### config.mk
export PLATFORM = ihp-sg13g2
export DESIGN_NAME = ofmap_writeback
export DESIGN_NICKNAME = d
export VERILOG_FILES = /design/src/rtl/ofmap_writeback.sv
export SDC_FILE = /design/constraint.sdc
export NUM_CORES = 1
export LEC_CHECK = 0
export BUFFER_PORTS_ARGS = -buffer_cell sg13g2_buf_2
export CAP_MARGIN = 20
export CORE_AREA = 25 25 193 196
export CTS_BUF_LIST = sg13g2_buf_4 sg13g2_buf_8
export DETAILED_ROUTE_END_ITERATION = 12
export DIE_AREA = 0 0 218 221
export GPL_ROUTABILITY_DRIVEN = 0
export PLACE_DENSITY = 0.76
export SYNTH_ARGS = -nofsm -noshare
export SYNTH_HDL_FRONTEND = slang
export SYNTH_SLANG_ARGS = --single-unit
export TNS_END_PERCENT = 5
### constraint.sdc
create_clock -name clk -period 2.4 [get_ports clk]
set_input_delay 0.36 -clock clk [delete_from_list [all_inputs] [get_ports clk]]
set_output_delay 0.36 -clock clk [all_outputs]
set_load 0.01 [all_outputs]
### src/rtl/ofmap_writeback.sv
// Ofmap writeback: clamps PE-group sums to int8, packs four per word and writes them to the ofmap SRAM.
// Optional macro WB_RELU_EN applies ReLU before the upper clamp.
module ofmap_writeback #(
  parameter int ADDR_W = 10,
  parameter int CNT_W  = 16
) (
  input  logic                     clk,
  input  logic                     rst,
  input  logic                     start,
  input  logic [3:0]               layer,
  input  logic [ADDR_W-1:0]        cfg_base,
  input  logic [CNT_W-1:0]         cfg_num_out,
  input  logic                     wb_en,
  input  logic signed [10:0]       groupsum_in1,
  input  logic signed [10:0]       groupsum_in2,
  output logic                     mem_we,
  output logic [ADDR_W-1:0]        mem_addr,
  output logic [31:0]              mem_wdata,
  output logic [3:0]               mem_wstrb,
  output logic                     busy,
  output logic                     done,
  output logic                     sat_flag
);

  typedef enum logic [1:0] {IDLE, RUN, FLUSH, DONE} state_t;

  state_t            state, state_nx;
  logic [2:0]        fill;
  logic [CNT_W-1:0]  cnt, num_out;
  logic              single, wb_en_d;
  logic [31:0]       pack_p0;

  logic              accept, full, end_cond, sat_acc;
  logic [1:0]        take;
  logic [2:0]        fill_acc;
  logic [CNT_W-1:0]  cnt_acc;
  logic [31:0]       pack_acc;
  logic [3:0]        flush_strb;
  logic [7:0]        byte1, byte2;

  function automatic logic [7:0] clamp8(input logic signed [10:0] v);
`ifdef WB_RELU_EN
    if (v < 0)        return 8'h00;
    else if (v > 127) return 8'h7F;
    else              return v[7:0];
`else
    if (v > 127)       return 8'h7F;
    else if (v < -128) return 8'h80;
    else               return v[7:0];
`endif
  endfunction

  function automatic logic is_sat(input logic signed [10:0] v);
`ifdef WB_RELU_EN
    return (v > 127);
`else
    return (v > 127) || (v < -128);
`endif
  endfunction

  assign byte1 = clamp8(groupsum_in1);
  assign byte2 = clamp8(groupsum_in2);
  assign busy  = (state == RUN) || (state == FLUSH);

  always_comb begin
    accept     = (state == RUN) && wb_en;
    take       = 2'd0;
    pack_acc   = pack_p0;
    sat_acc    = 1'b0;
    flush_strb = 4'b0000;
    state_nx   = state;
    if (accept) begin
      // the last beat of an odd dual-lane count only carries lane 1
      if (single || (num_out != '0 && (num_out - cnt) == CNT_W'(1)))
        take = 2'd1;
      else
        take = 2'd2;
    end
    fill_acc = fill + {1'b0, take};
    cnt_acc  = cnt + CNT_W'(take);
    if (take != 2'd0) begin
      pack_acc[8*fill[1:0] +: 8] = byte1;
      sat_acc = is_sat(groupsum_in1);
    end
    if (take == 2'd2) begin
      pack_acc[8*(fill[1:0] + 2'd1) +: 8] = byte2;
      sat_acc = sat_acc | is_sat(groupsum_in2);
    end
    full     = (fill_acc == 3'd4);
    end_cond = (state == RUN) &&
               ((wb_en_d && !wb_en) || (accept && num_out != '0 && cnt_acc == num_out));
    case (fill)
      3'd1:    flush_strb = 4'b0001;
      3'd2:    flush_strb = 4'b0011;
      3'd3:    flush_strb = 4'b0111;
      default: flush_strb = 4'b0000;
    endcase
    case (state)
      IDLE:  state_nx = IDLE;
      RUN:   if (end_cond) state_nx = (full || fill_acc == 3'd0) ? DONE : FLUSH;
      FLUSH: state_nx = DONE;
      DONE:  state_nx = DONE;
      default: state_nx = IDLE;
    endcase
    if (start) state_nx = RUN;
  end

  // p0: byte packing buffer (data only, no reset)
  always_ff @(posedge clk) begin
    if (accept && !start) pack_p0 <= pack_acc;
  end

  // control and SRAM write port registers
  always_ff @(posedge clk) begin
    if (rst) begin
      state     <= IDLE;
      fill      <= '0;
      cnt       <= '0;
      num_out   <= '0;
      single    <= 1'b0;
      wb_en_d   <= 1'b0;
      mem_we    <= 1'b0;
      mem_addr  <= '0;
      mem_wdata <= '0;
      mem_wstrb <= '0;
      done      <= 1'b0;
      sat_flag  <= 1'b0;
    end else begin
      state   <= state_nx;
      wb_en_d <= start ? 1'b0 : wb_en;
      done    <= !start && (state == DONE);
      mem_we  <= 1'b0;
      if (start) begin
        fill     <= '0;
        cnt      <= '0;
        sat_flag <= 1'b0;
        mem_addr <= cfg_base;
        num_out  <= cfg_num_out;
        single   <= (layer == 4'd1);
      end else begin
        if (mem_we) mem_addr <= mem_addr + ADDR_W'(1);
        if (accept) begin
          cnt      <= cnt_acc;
          sat_flag <= sat_flag | sat_acc;
          if (full) begin
            mem_we    <= 1'b1;
            mem_wdata <= pack_acc;
            mem_wstrb <= 4'b1111;
            fill      <= '0;
          end else begin
            fill <= fill_acc;
          end
        end
        if (state == FLUSH) begin
          mem_we    <= 1'b1;
          mem_wdata <= pack_p0 & {{8{flush_strb[3]}}, {8{flush_strb[2]}},
                                  {8{flush_strb[1]}}, {8{flush_strb[0]}}};
          mem_wstrb <= flush_strb;
          fill      <= '0;
        end
      end
    end
  end

endmodule

==> results of run 1 <==
cells by family after synthesis:
group | Yosys count
xor+xnor | 38
compound gates | 269
simple gates | 501
flops | 120
buf+inv | 158
other cells | 1
mux | 27
final cells by class:
type	instances	area [µm²]	area share [%]
multi-input cells	835	8265	43.24
flip-flops and latches	120	5895	30.84
repair buffers	294	2605	13.63
clock buffers	49	1156	6.047
tie cells	120	870.9	4.557
inverters	51	277.6	1.452
clock inverters	8	43.55	0.2278
flip-flops by register name, indices dropped and copies added, names as in the netlist:
signal	cells
state	2
mem_wdata	32
mem_wstrb	4
mem_we	1
pack_p0	32
sat_flag	1
mem_addr	10
num_out	16
fill	3
done	1
wb_en_d	1
cnt	16
single	1
synth_stat cells (all sizes together):
library cell / count / area share, %
a21oi: 135 / 8.1
dfrbpq: 120 / 39
nand2: 108 / 5.2
nor2: 108 / 5.2
buf: 107 / 6.6
o21ai: 76 / 4.5
nand2b: 56 / 3.4
inv: 51 / 1.8
a22oi: 44 / 3.1
nor3: 40 / 2.4
nor2b: 36 / 2.2
nand3: 33 / 2.0
and2: 31 / 1.8
mux2: 27 / 3.2
nand4: 20 / 1.4
nor4: 19 / 1.4
xnor2: 19 / 1.8
xor2: 19 / 1.8
and3: 14 / 1.2
a221oi: 12 / 1.1
and4: 9 / 0.86
or2: 9 / 0.54
or4: 7 / 0.67
nand3b: 6 / 0.50
or3: 5 / 0.42
a21o: 2 / 0.17
tiehi: 1 / 0.048
metal layers:
metal | part of all wire (%) | vias to the layer above
Metal1 | - | 4512
Metal2 | 56 | 4063
Metal3 | 38 | 339
Metal4 | 6.2 | 2
Metal5 | 0.033 | -
tightest hold or removal path: cells and delay by family:
kind	cells	cell delay, ps
buffers and inverters	1	60
AO/OA/AOI/OAI	1	50
AND/OR/NAND/NOR	1	40
stage by stage:
step	setup slack, ps	utilization [%]	setup TNS [ps]
5_1_grt	-278.1	68.60	-9913
3_5_place_dp	-153.2	62.18	-3600
2_1_floorplan	86.05	-	0
6_report	-162.5	68.60	-4473
4_1_cts	-40.77	67.64	-363.2
3_3_place_gp	-43.74	62.18	-616.6
power by group through the flow:
stage | registers, µW | clock network (µW) | logic [µW]
detailed placement | 3070 | 0 | 707
global placement | 3060 | 0 | 691
floorplan | 3040 | 0 | 519
CTS | 3050 | 2230 | 727
global route | 3070 | 2330 | 834
finish | 3050 | 2210 | 755
worst max-delay path by stage:
stage                                  startpoint                         end  slack, ps  depth (start not counted)
after floorplan               cnt[5]$_SDFFE_PP0P_       state[1]$_SDFFE_PP0P_         90                         19
after global placement        cnt[4]$_SDFFE_PP0P_       state[1]$_SDFFE_PP0P_        -40                         15
after detailed placement      cnt[4]$_SDFFE_PP0P_   mem_wdata[6]$_SDFFE_PP0P_       -150                         16
after CTS                     cnt[1]$_SDFFE_PP0P_  mem_wdata[20]$_SDFFE_PP0P_        -40                         17
after global routing      num_out[7]$_SDFFE_PP0P_       state[1]$_SDFFE_PP0P_       -280                         16
final                         cnt[0]$_SDFFE_PP0P_       state[1]$_SDFFE_PP0P_       -160                         16
repair_timing:
item | in CTS | in global routing
setup endpoints to repair | 50 | 72
resized for setup | 33 | 40
setup buffers | 14 | 10
pin swaps | 25 | 39
cloned | 0 | 0
==> impl_metrics.json, run 1 <==
{
  "ff2ff_setup_slack_ps": -160,
  "design_area_um2": 19110,
  "hold_start": "cfg_num_out[3]",
  "cts_tree": "done",
  "tightest_slew_ps": 673.6,
  "yosys.area_share.simple_pct": 29.01,
  "route.metal3.wl_mm": 13.88,
  "crit_family": "compound AO/OA/AOI/OAI gates",
  "antennaDiodeCount": 0,
  "grtUsagemetal4_pct": 0.4702,
  "cts_buffers": 49,
  "hold_buffers": 0,
  "finalClockSkew_ps": 8.864,
  "wl_metal2_mm": 20.18,
  "fin_ws_ps": -162.5,
  "max_freq_ghz": 0.3902,
  "path_class": "reg2reg",
  "clockBufferDepth": 3,
  "p_clk_share_pct": 36.7,
  "pwr_density_cell_nw_per_um2": 314.9,
  "layout-drive-gt1-share_pct": 15.98,
  "critPathMostFrequentCell": "a221oi_1",
  "internal_power_uw": 4797,
  "core_area_um2": 27860,
  "wire_per_inst_um": 24.61,
  "rows": 44,
  "min_path_cells": 3,
  "slew_violations": 0,
  "synth.distinct_cells": 34,
  "power_uw": 6018,
  "ys_ff_latch": 120,
  "synthCells": 1114,
  "synth_xor_area_share_pct": 3.625,
  "crit_buf_inv": 4,
  "p_sw_uw": 1221,
  "critPathLaunchType": "flop",
  "wirelength_mm": 36.35,
  "synth_comb_area_leader": "simple AND/OR/NAND/NOR gates",
  "routed-via-count": 8916,
  "drv_fanout": 1,
  "r2r_end": "state[1]$_SDFFE_PP0P_",
  "worstSetupEndpointType": "flop",
  "io_pins": 106,
  "worst_ep_arrival_time_ps": 2740,
  "slowest_stage": "a221oi_1",
  "chipWidth_um": 218,
  "drtIter0Drc": 582,
  "nets": 1527,
  "cpPeakStageDelay_ps": 250,
  "worstHoldEndpoint": "num_out[3]$_SDFFE_PP0P_",
  "port_buffers": 105,
  "slew_headroom_pct": 73.14,
  "grt_pass1_vias": 8542,
  "period_minus_slack_ps": 2563,
  "grt_util_metal2_pct": 27.08,
  "max_cap_violations": 0,
  "worstReg2RegStart": "cnt[0]$_SDFFE_PP0P_",
  "cts.clk_slew.worst_paths_ps": 30,
  "area_delta_synth_final_pct": 25.60,
  "worstPathCellList": "nor2b_2 > a221oi_1 > o21ai_1 > buf_2 > buf_1 > nand4_1 > a221oi_1 > and4_1 > nand4_1 > buf_2 > buf_8 > and4_1 > a221oi_1 > a21o_1 > or4_1 > a21oi_2",
  "dp_cells": 1398,
  "violations": "fanout limit, setup timing",
  "postPlaceCellArea_um2": 17330,
  "pwr-share-seq_pct": 50.7,
  "grt-ovfl-total": 0,
  "p_leak_uw": 0.6499,
  "via_per_inst": 6.037,
  "final_common_cell": "buf_1",
  "ys_seq_area_share_pct": 38.64,
  "syn_area_um2": 15220,
  "setup_violations": 46,
  "n_tap_cell": 0,
  "yosys-mux-area-fraction_pct": 3.220,
  "p_sw_share_pct": 20.29,
  "critPathRequiredTime_ps": 2580,
  "ir_drop_uv": 7586,
  "fin_hold_ws_ps": 234.8,
  "reg2regPathDepth": 16,
  "drc": 0,
  "synth_compound_area_share_pct": 17.06,
  "cts-root-buf": "buf_8",
  "hpwl_mm": 28.29,
  "finalHoldViolCount": 0,
  "wl_metal4_mm": 2.270,
  "grt_pass1_wl_mm": 55.79,
  "track_usage_pct": 9.878,
  "final_cell_mix": "156 x buf_1, 127 x a21oi_1, 126 x buf_2",
  "htree_levels": 5,
  "die_h_um": 221,
  "die_area_um2": 48180,
  "outcome": "finished, violations left",
  "crit_path_max_fanout": 4,
  "clk_latency_ps": 300,
  "fin_crit_sh_pct": 106.8,
  "nFillCells": 1446,
  "first_pass_iters": 5,
  "synth_warnings": 1,
  "rsz0062_at_grt": "true",
  "antenna_found_initial": 0,
  "numClockSinks": 120,
  "synth.avg_cell_area_um2": 13.66,
  "final_cell_count_no_fill": 1477,
  "grt_max_degree": 17,
  "metal3_usage_pct": 13.63,
  "start_util_pct": 54.62,
  "top_usage_layer": "Metal2",
  "hp-class": "in2reg",
  "pwr-share-comb_pct": 12.6,
  "ant_nets": 0
}
No activity file was read; power rests on OpenSTA's default activity.
==> inputs of run 2 (changes only) <==
--- a/config.mk
+++ b/config.mk
@@ -12,6 +12,7 @@
 export DETAILED_ROUTE_END_ITERATION = 12
 export DIE_AREA = 0 0 218 221
 export GPL_ROUTABILITY_DRIVEN = 0
+export MAX_ROUTING_LAYER = Metal4
 export PLACE_DENSITY = 0.76
 export SYNTH_ARGS = -nofsm -noshare
 export SYNTH_HDL_FRONTEND = slang
==> constraint.sdc (replaced) <==
create_clock -name clk -period 2.4 [get_ports clk]
set_input_delay 0.12 -clock clk [delete_from_list [all_inputs] [get_ports clk]]
set_output_delay 0.12 -clock clk [all_outputs]
set_load 0.01 [all_outputs]
==> impl_metrics.json, run 2 (synthesized netlist as in run 1, its figures left out) <==
{
  "outcome": "finished, violations left",
  "violations": "fanout limit, setup timing",
  "regArea_um2": 5886,
  "routed-via-count": 9006,
  "path_class": "reg2reg",
  "layout-drive-gt1-share_pct": 16.50,
  "nets": 1559,
  "die_h_um": 221,
  "antenna_found_initial": 0,
  "first_pass_iters": 5,
  "antennaDiodeCount": 0,
  "p_sw_share_pct": 20.44,
  "multiInputGateArea_um2": 8341,
  "nFillCells": 1396,
  "numClockSinks": 120,
  "cpPeakStageDelay_ps": 260,
  "die_area_um2": 48180,
  "fin_setup_tns_ps": -298.1,
  "pwr-share-comb_pct": 13.2,
  "ant_nets": 0,
  "grt_pass1_wl_mm": 56.79,
  "pwr-share-seq_pct": 50.3,
  "finalClockSkew_ps": 9.035,
  "wire_per_inst_um": 24.48,
  "tightest_slew_ps": 686.7,
  "period_minus_slack_ps": 2490,
  "max_cap_violations": 0,
  "rows": 44,
  "core_area_um2": 27860,
  "rsz0062_at_grt": "true",
  "p_clk_share_pct": 36.5,
  "drv_fanout": 1,
  "ir_drop_uv": 10400,
  "drc": 0,
  "p_leak_uw": 0.6288,
  "via_per_inst": 5.968,
  "setup_violations": 13,
  "fin_ws_ps": -90.18,
  "worstSetupEndpointType": "flop",
  "post-route-util_pct": 70.47,
  "cts-root-buf": "buf_8",
  "io_pins": 106,
  "crit_path_max_fanout": 4,
  "n_tap_cell": 0,
  "final_cell_count_no_fill": 1509,
  "worst_ep_arrival_time_ps": 2670,
  "final_common_cell": "buf_1",
  "chipWidth_um": 218,
  "critPathLaunchType": "flop",
  "internal_power_uw": 4825,
  "area_delta_synth_final_pct": 29.03,
  "finalHoldViolCount": 0,
  "htree_levels": 5,
  "critPathRequiredTime_ps": 2580,
  "dp_cells": 1411,
  "final_cell_mix": "156 x buf_1, 130 x buf_2, 120 x a21oi_1, 120 x tiehi, 116 x dfrbpq_1",
  "slowest_stage": "and4_2",
  "cts_tree": "done",
  "port_buffers": 105,
  "worstPathCellList": "nand2b_1 > buf_1 > nand2_1 > nor3_2 > a221oi_1 > buf_2 > buf_2 > o21ai_1 > a221oi_1 > buf_2 > nor4_2 > and4_2 > buf_1 > buf_1 > o21ai_1 > a22oi_1 > nand4_1 > or4_1 > a21oi_2",
  "fin_crit_sh_pct": 103.8,
  "cts.clk_slew.worst_paths_ps": 20,
  "hp-class": "in2reg",
  "drtIter0Drc": 592,
  "clockBufferDepth": 3,
  "cts_buffers": 49,
  "p_sw_uw": 1240,
  "hpwl_mm": 28.49,
  "grt_pass1_vias": 8659,
  "grt_max_degree": 17,
  "grt-ovfl-total": 0,
  "wirelength_mm": 36.94,
  "pwr_density_cell_nw_per_um2": 308.9,
  "top_regs": "mem_wdata (32), pack_p0 (32)",
  "max_freq_ghz": 0.4016,
  "start_util_pct": 54.62,
  "track_usage_pct": 13.93,
  "slew_violations": 0,
  "slew_headroom_pct": 72.61,
  "clk_latency_ps": 300
}
## run 2: changes by cell type in the layout (fill, tap and decap cells not counted), moves of 4 or more
cell / before / now
dlygate4sd3_1: 0 / 23
a21oi_1: 127 / 120
a21oi_2: 8 / 15
buf_8: 56 / 63
dfrbpq_1: 111 / 116
dfrbpq_2: 9 / 4
buf_2: 126 / 130
## run 2: power groups by stage
stage	Sequential (µW)	Combinational, µW	Clock, µW
6_report	3050	799	2210
5_1_grt	3070	881	2340
4_1_cts	3050	765	2230
3_5_place_dp	3070	722	0
3_3_place_gp	3060	705	0
2_1_floorplan	3040	519	0
## run 2: per-layer routing
layer | vias to the layer above | routed length (µm) | track usage (%)
Metal5 | - | 0 | -
Metal4 | 0 | 2504 | 0.4149
Metal3 | 378 | 13790 | 13.37
Metal2 | 4049 | 20650 | 28.18
Metal1 | 4579 | - | -
## run 2: area by class of cell
class	count	share of cell area, %
clock buffers	49	5.886
multi-input cells	835	42.48
repair buffers	326	15.59
tie cells	120	4.435
flip-flops and latches	120	29.98
clock inverters	8	0.2218
inverters	51	1.414
## run 2: path summary, 6_finish.rpt
| check | from | end | slack (ps) | depth (start not counted) |
|---|---|---|---|---|
| worst max register to register | num_out[8]$_SDFFE_PP0P_ | state[1]$_SDFFE_PP0P_ | -90 | 19 |
| worst min register to register | sat_flag$_SDFFE_PP0P_ | sat_flag$_SDFFE_PP0P_ | 300 | 2 |
| worst min-delay path | cfg_num_out[8] | num_out[8]$_SDFFE_PP0P_ | 30 | 3 |
| worst max-delay path | num_out[8]$_SDFFE_PP0P_ | state[1]$_SDFFE_PP0P_ | -90 | 19 |
## run 2: critical path, delay by kind of cell, from the launching register on
kind / cells / cell delay (ps)
compound gates: 6 / 490
simple gates: 7 / 1130
buf+inv: 6 / 540
flops: 1 / 210
## run 2: repair_timing
| item | in CTS | in global routing |
|---|---|---|
| setup endpoints to repair | 55 | 74 |
| pin swaps | 17 | 23 |
| setup buffers | 8 | 11 |
| gates resized for setup | 26 | 46 |
| hold buffers | 23 | 0 |
| endpoints found under the hold margin | 22 | 0 |
## run 2: metrics by stage
| stage | worst slack, ps | hold slack [ps] | instance area (µm²) | total power [µW] |
|---|---|---|---|---|
| 2_1_floorplan | 86.05 | 216.6 | 16080 | 3554 |
| 3_3_place_gp | -124.4 | 265.8 | 17510 | 3767 |
| 3_5_place_dp | -177.5 | 274.9 | 17510 | 3791 |
| 4_1_cts | -64.54 | 7.674 | 19300 | 6045 |
| 5_1_grt | -270.1 | 11.40 | 19640 | 6287 |
| 6_report | -90.18 | 26.42 | 19640 | 6066 |
==> inputs of run 3 (changes only) <==
--- a/config.mk
+++ b/config.mk
@@ -13,7 +13,7 @@
 export DIE_AREA = 0 0 218 221
 export GPL_ROUTABILITY_DRIVEN = 0
 export MAX_ROUTING_LAYER = Metal4
-export PLACE_DENSITY = 0.76
+export PLACE_DENSITY = 0.79
 export SYNTH_ARGS = -nofsm -noshare
 export SYNTH_HDL_FRONTEND = slang
 export SYNTH_SLANG_ARGS = --single-unit
==> impl_metrics.json, run 3 (synthesized netlist as in run 1, its figures left out) <==
{
  "outcome": "finished, violations left",
  "violations": "fanout limit, setup timing",
  "path_class": "reg2reg",
  "drtIter0Drc": 731,
  "die_h_um": 221,
  "crit_start": "cnt[1]$_SDFFE_PP0P_",
  "n_tap_cell": 0,
  "wire_per_inst_um": 25.09,
  "wirelength_mm": 37.66,
  "drv_fanout": 1,
  "cts-root-buf": "buf_8",
  "ff2ff_setup_slack_ps": -130,
  "drc": 0,
  "p_sw_uw": 1249,
  "p_clk_share_pct": 36.6,
  "track_usage_pct": 14.13,
  "rsz0062_at_grt": "true",
  "p_sw_share_pct": 20.59,
  "antennaDiodeCount": 0,
  "hp-class": "in2reg",
  "layout-drive-gt1-share_pct": 15.06,
  "grt_max_degree": 17,
  "post-route-util_pct": 69.44,
  "core_area_um2": 27860,
  "first_pass_iters": 5,
  "finalClockSkew_ps": 6.142,
  "die_area_um2": 48180,
  "cts_buffers": 49,
  "hpwl_mm": 28.59,
  "port_buffers": 105,
  "pwr-share-seq_pct": 50.4,
  "fin_crit_sh_pct": 105.5,
  "pwr-share-comb_pct": 13.0,
  "ant_nets": 0,
  "antenna_found_initial": 0,
  "p_leak_uw": 0.6382,
  "finalHoldViolCount": 0,
  "critPathRequiredTime_ps": 2580,
  "r2r_end": "state[1]$_SDFFE_PP0P_",
  "worstReg2RegStart": "cnt[1]$_SDFFE_PP0P_",
  "ir_drop_uv": 5294,
  "endpoint": "state[1]$_SDFFE_PP0P_",
  "final_cell_mix": "157 x buf_1, 128 x buf_2, 126 x a21oi_1",
  "power_uw": 6067,
  "top_regs": "mem_wdata (32), pack_p0 (32)",
  "slew_headroom_pct": 68.00,
  "fin_setup_tns_ps": -2241,
  "clockBufferDepth": 3,
  "max_cap_violations": 0,
  "fin_ws_ps": -132.9,
  "wl_metal2_mm": 21.27,
  "period_minus_slack_ps": 2533,
  "chipWidth_um": 218,
  "htree_levels": 5,
  "final_cell_count_no_fill": 1501,
  "critPathLaunchType": "flop",
  "pre_cts_slack_ps": -157.5,
  "grt-ovfl-total": 0,
  "worst_ep_arrival_time_ps": 2710,
  "dp_cells": 1408,
  "clk_latency_ps": 300,
  "numClockSinks": 120,
  "pwr_density_cell_nw_per_um2": 313.6,
  "routed-via-count": 9131,
  "internal_power_uw": 4817,
  "final_common_cell": "buf_1",
  "area_delta_synth_final_pct": 27.14,
  "grt_pass1_wl_mm": 57.63,
  "cts.clk_slew.worst_paths_ps": 20,
  "wl_metal4_mm": 2.778,
  "setup_violations": 44,
  "rows": 44,
  "start_util_pct": 54.62,
  "max_freq_ghz": 0.3948,
  "crit_path_max_fanout": 4,
  "io_pins": 106,
  "via_per_inst": 6.083,
  "tightest_slew_ps": 802.5,
  "slew_violations": 0,
  "grt_pass1_vias": 8606,
  "nets": 1551,
  "cts_tree": "done",
  "reg2regPathDepth": 16,
  "worstSetupEndpointType": "flop",
  "route.metal3.wl_mm": 13.61
}
-- run 3: changes by cell type in the layout (fill, tap and decap cells not counted), moves of 2 or more --
| cell | previous run | this run |
|---|---|---|
| nor3_2 | 14 | 8 |
| a21oi_2 | 15 | 9 |
| a21oi_1 | 120 | 126 |
| nor4_1 | 12 | 14 |
| nor4_2 | 7 | 5 |
| buf_2 | 130 | 128 |
| nor3_1 | 26 | 32 |
| inv_1 | 59 | 57 |
| buf_8 | 63 | 55 |
| inv_2 | 0 | 2 |
-- run 3: area by class of cell --
| class | instances | area [µm²] |
|---|---|---|
| sequential | 120 | 5888 |
| multi-input combinational | 835 | 8232 |
| tie | 120 | 870.9 |
| fill | 1430 | 8515 |
| clock buffer | 49 | 1156 |
| inverter | 51 | 281.2 |
| timing repair buffer | 318 | 2876 |
| clock inverter | 8 | 43.55 |
-- run 3: critical path: stages, from the launching register on --
cell      delay [ps]
dfrbpq_2         180
nand2b_2         100
a221oi_1         220
o21ai_1          190
buf_1            110
o21ai_1          120
buf_1            100
a21oi_1           60
o21ai_1          150
a21oi_2          120
nand4_1           80
buf_2            110
nand4_1          170
mux2_1           190
nand4_1          190
or4_1            250
a21oi_1           60
-- run 3: how the worst min path moves through the flow --
stage,startpoint,to,slack (ps),cells after the start
after global routing,cfg_base[5],mem_addr[5]$_SDFFE_PP0P_,3,3
after floorplan,wb_en,wb_en_d$_SDFF_PP0_,220,2
after detailed placement,sat_flag$_SDFFE_PP0P_,sat_flag$_SDFFE_PP0P_,290,2
after CTS,cfg_num_out[9],num_out[9]$_SDFFE_PP0P_,1,3
after global placement,sat_flag$_SDFFE_PP0P_,sat_flag$_SDFFE_PP0P_,280,2
final,wb_en,wb_en_d$_SDFF_PP0_,20,3
-- run 3: per-stage QoR --
step                hold WS [ps]  area (µm²)
finish                     15.12       19350
floorplan                  216.6       16080
global placement           276.2       17460
global route               3.299       19350
detailed placement         289.9       17460
CTS                        1.370       19160
-- run 3: power groups by stage --
stage          Combinational [µW]  Sequential [µW]  Clock [µW]
2_1_floorplan                 519             3040           0
3_3_place_gp                  696             3060           0
3_5_place_dp                  715             3070           0
4_1_cts                       754             3060        2230
5_1_grt                       870             3070        2330
6_report                      790             3060        2220
-- run 3: timing repair --
action / 4_1_cts / 5_1_grt
gates resized for setup: 17 / 28
endpoints found under the setup margin: 59 / 74
setup buffers: 8 / 6
endpoints found under the hold margin: 20 / 1
pin swaps: 15 / 38
hold buffers: 22 / 1
-- run 3: layer usage --
metal,up-vias,share of wire [%],global-route usage [%]
Metal1,4557,-,-
Metal2,4123,56,28.94
Metal3,451,36,13.19
Metal5,-,0,-
Metal4,0,7.4,0.5531
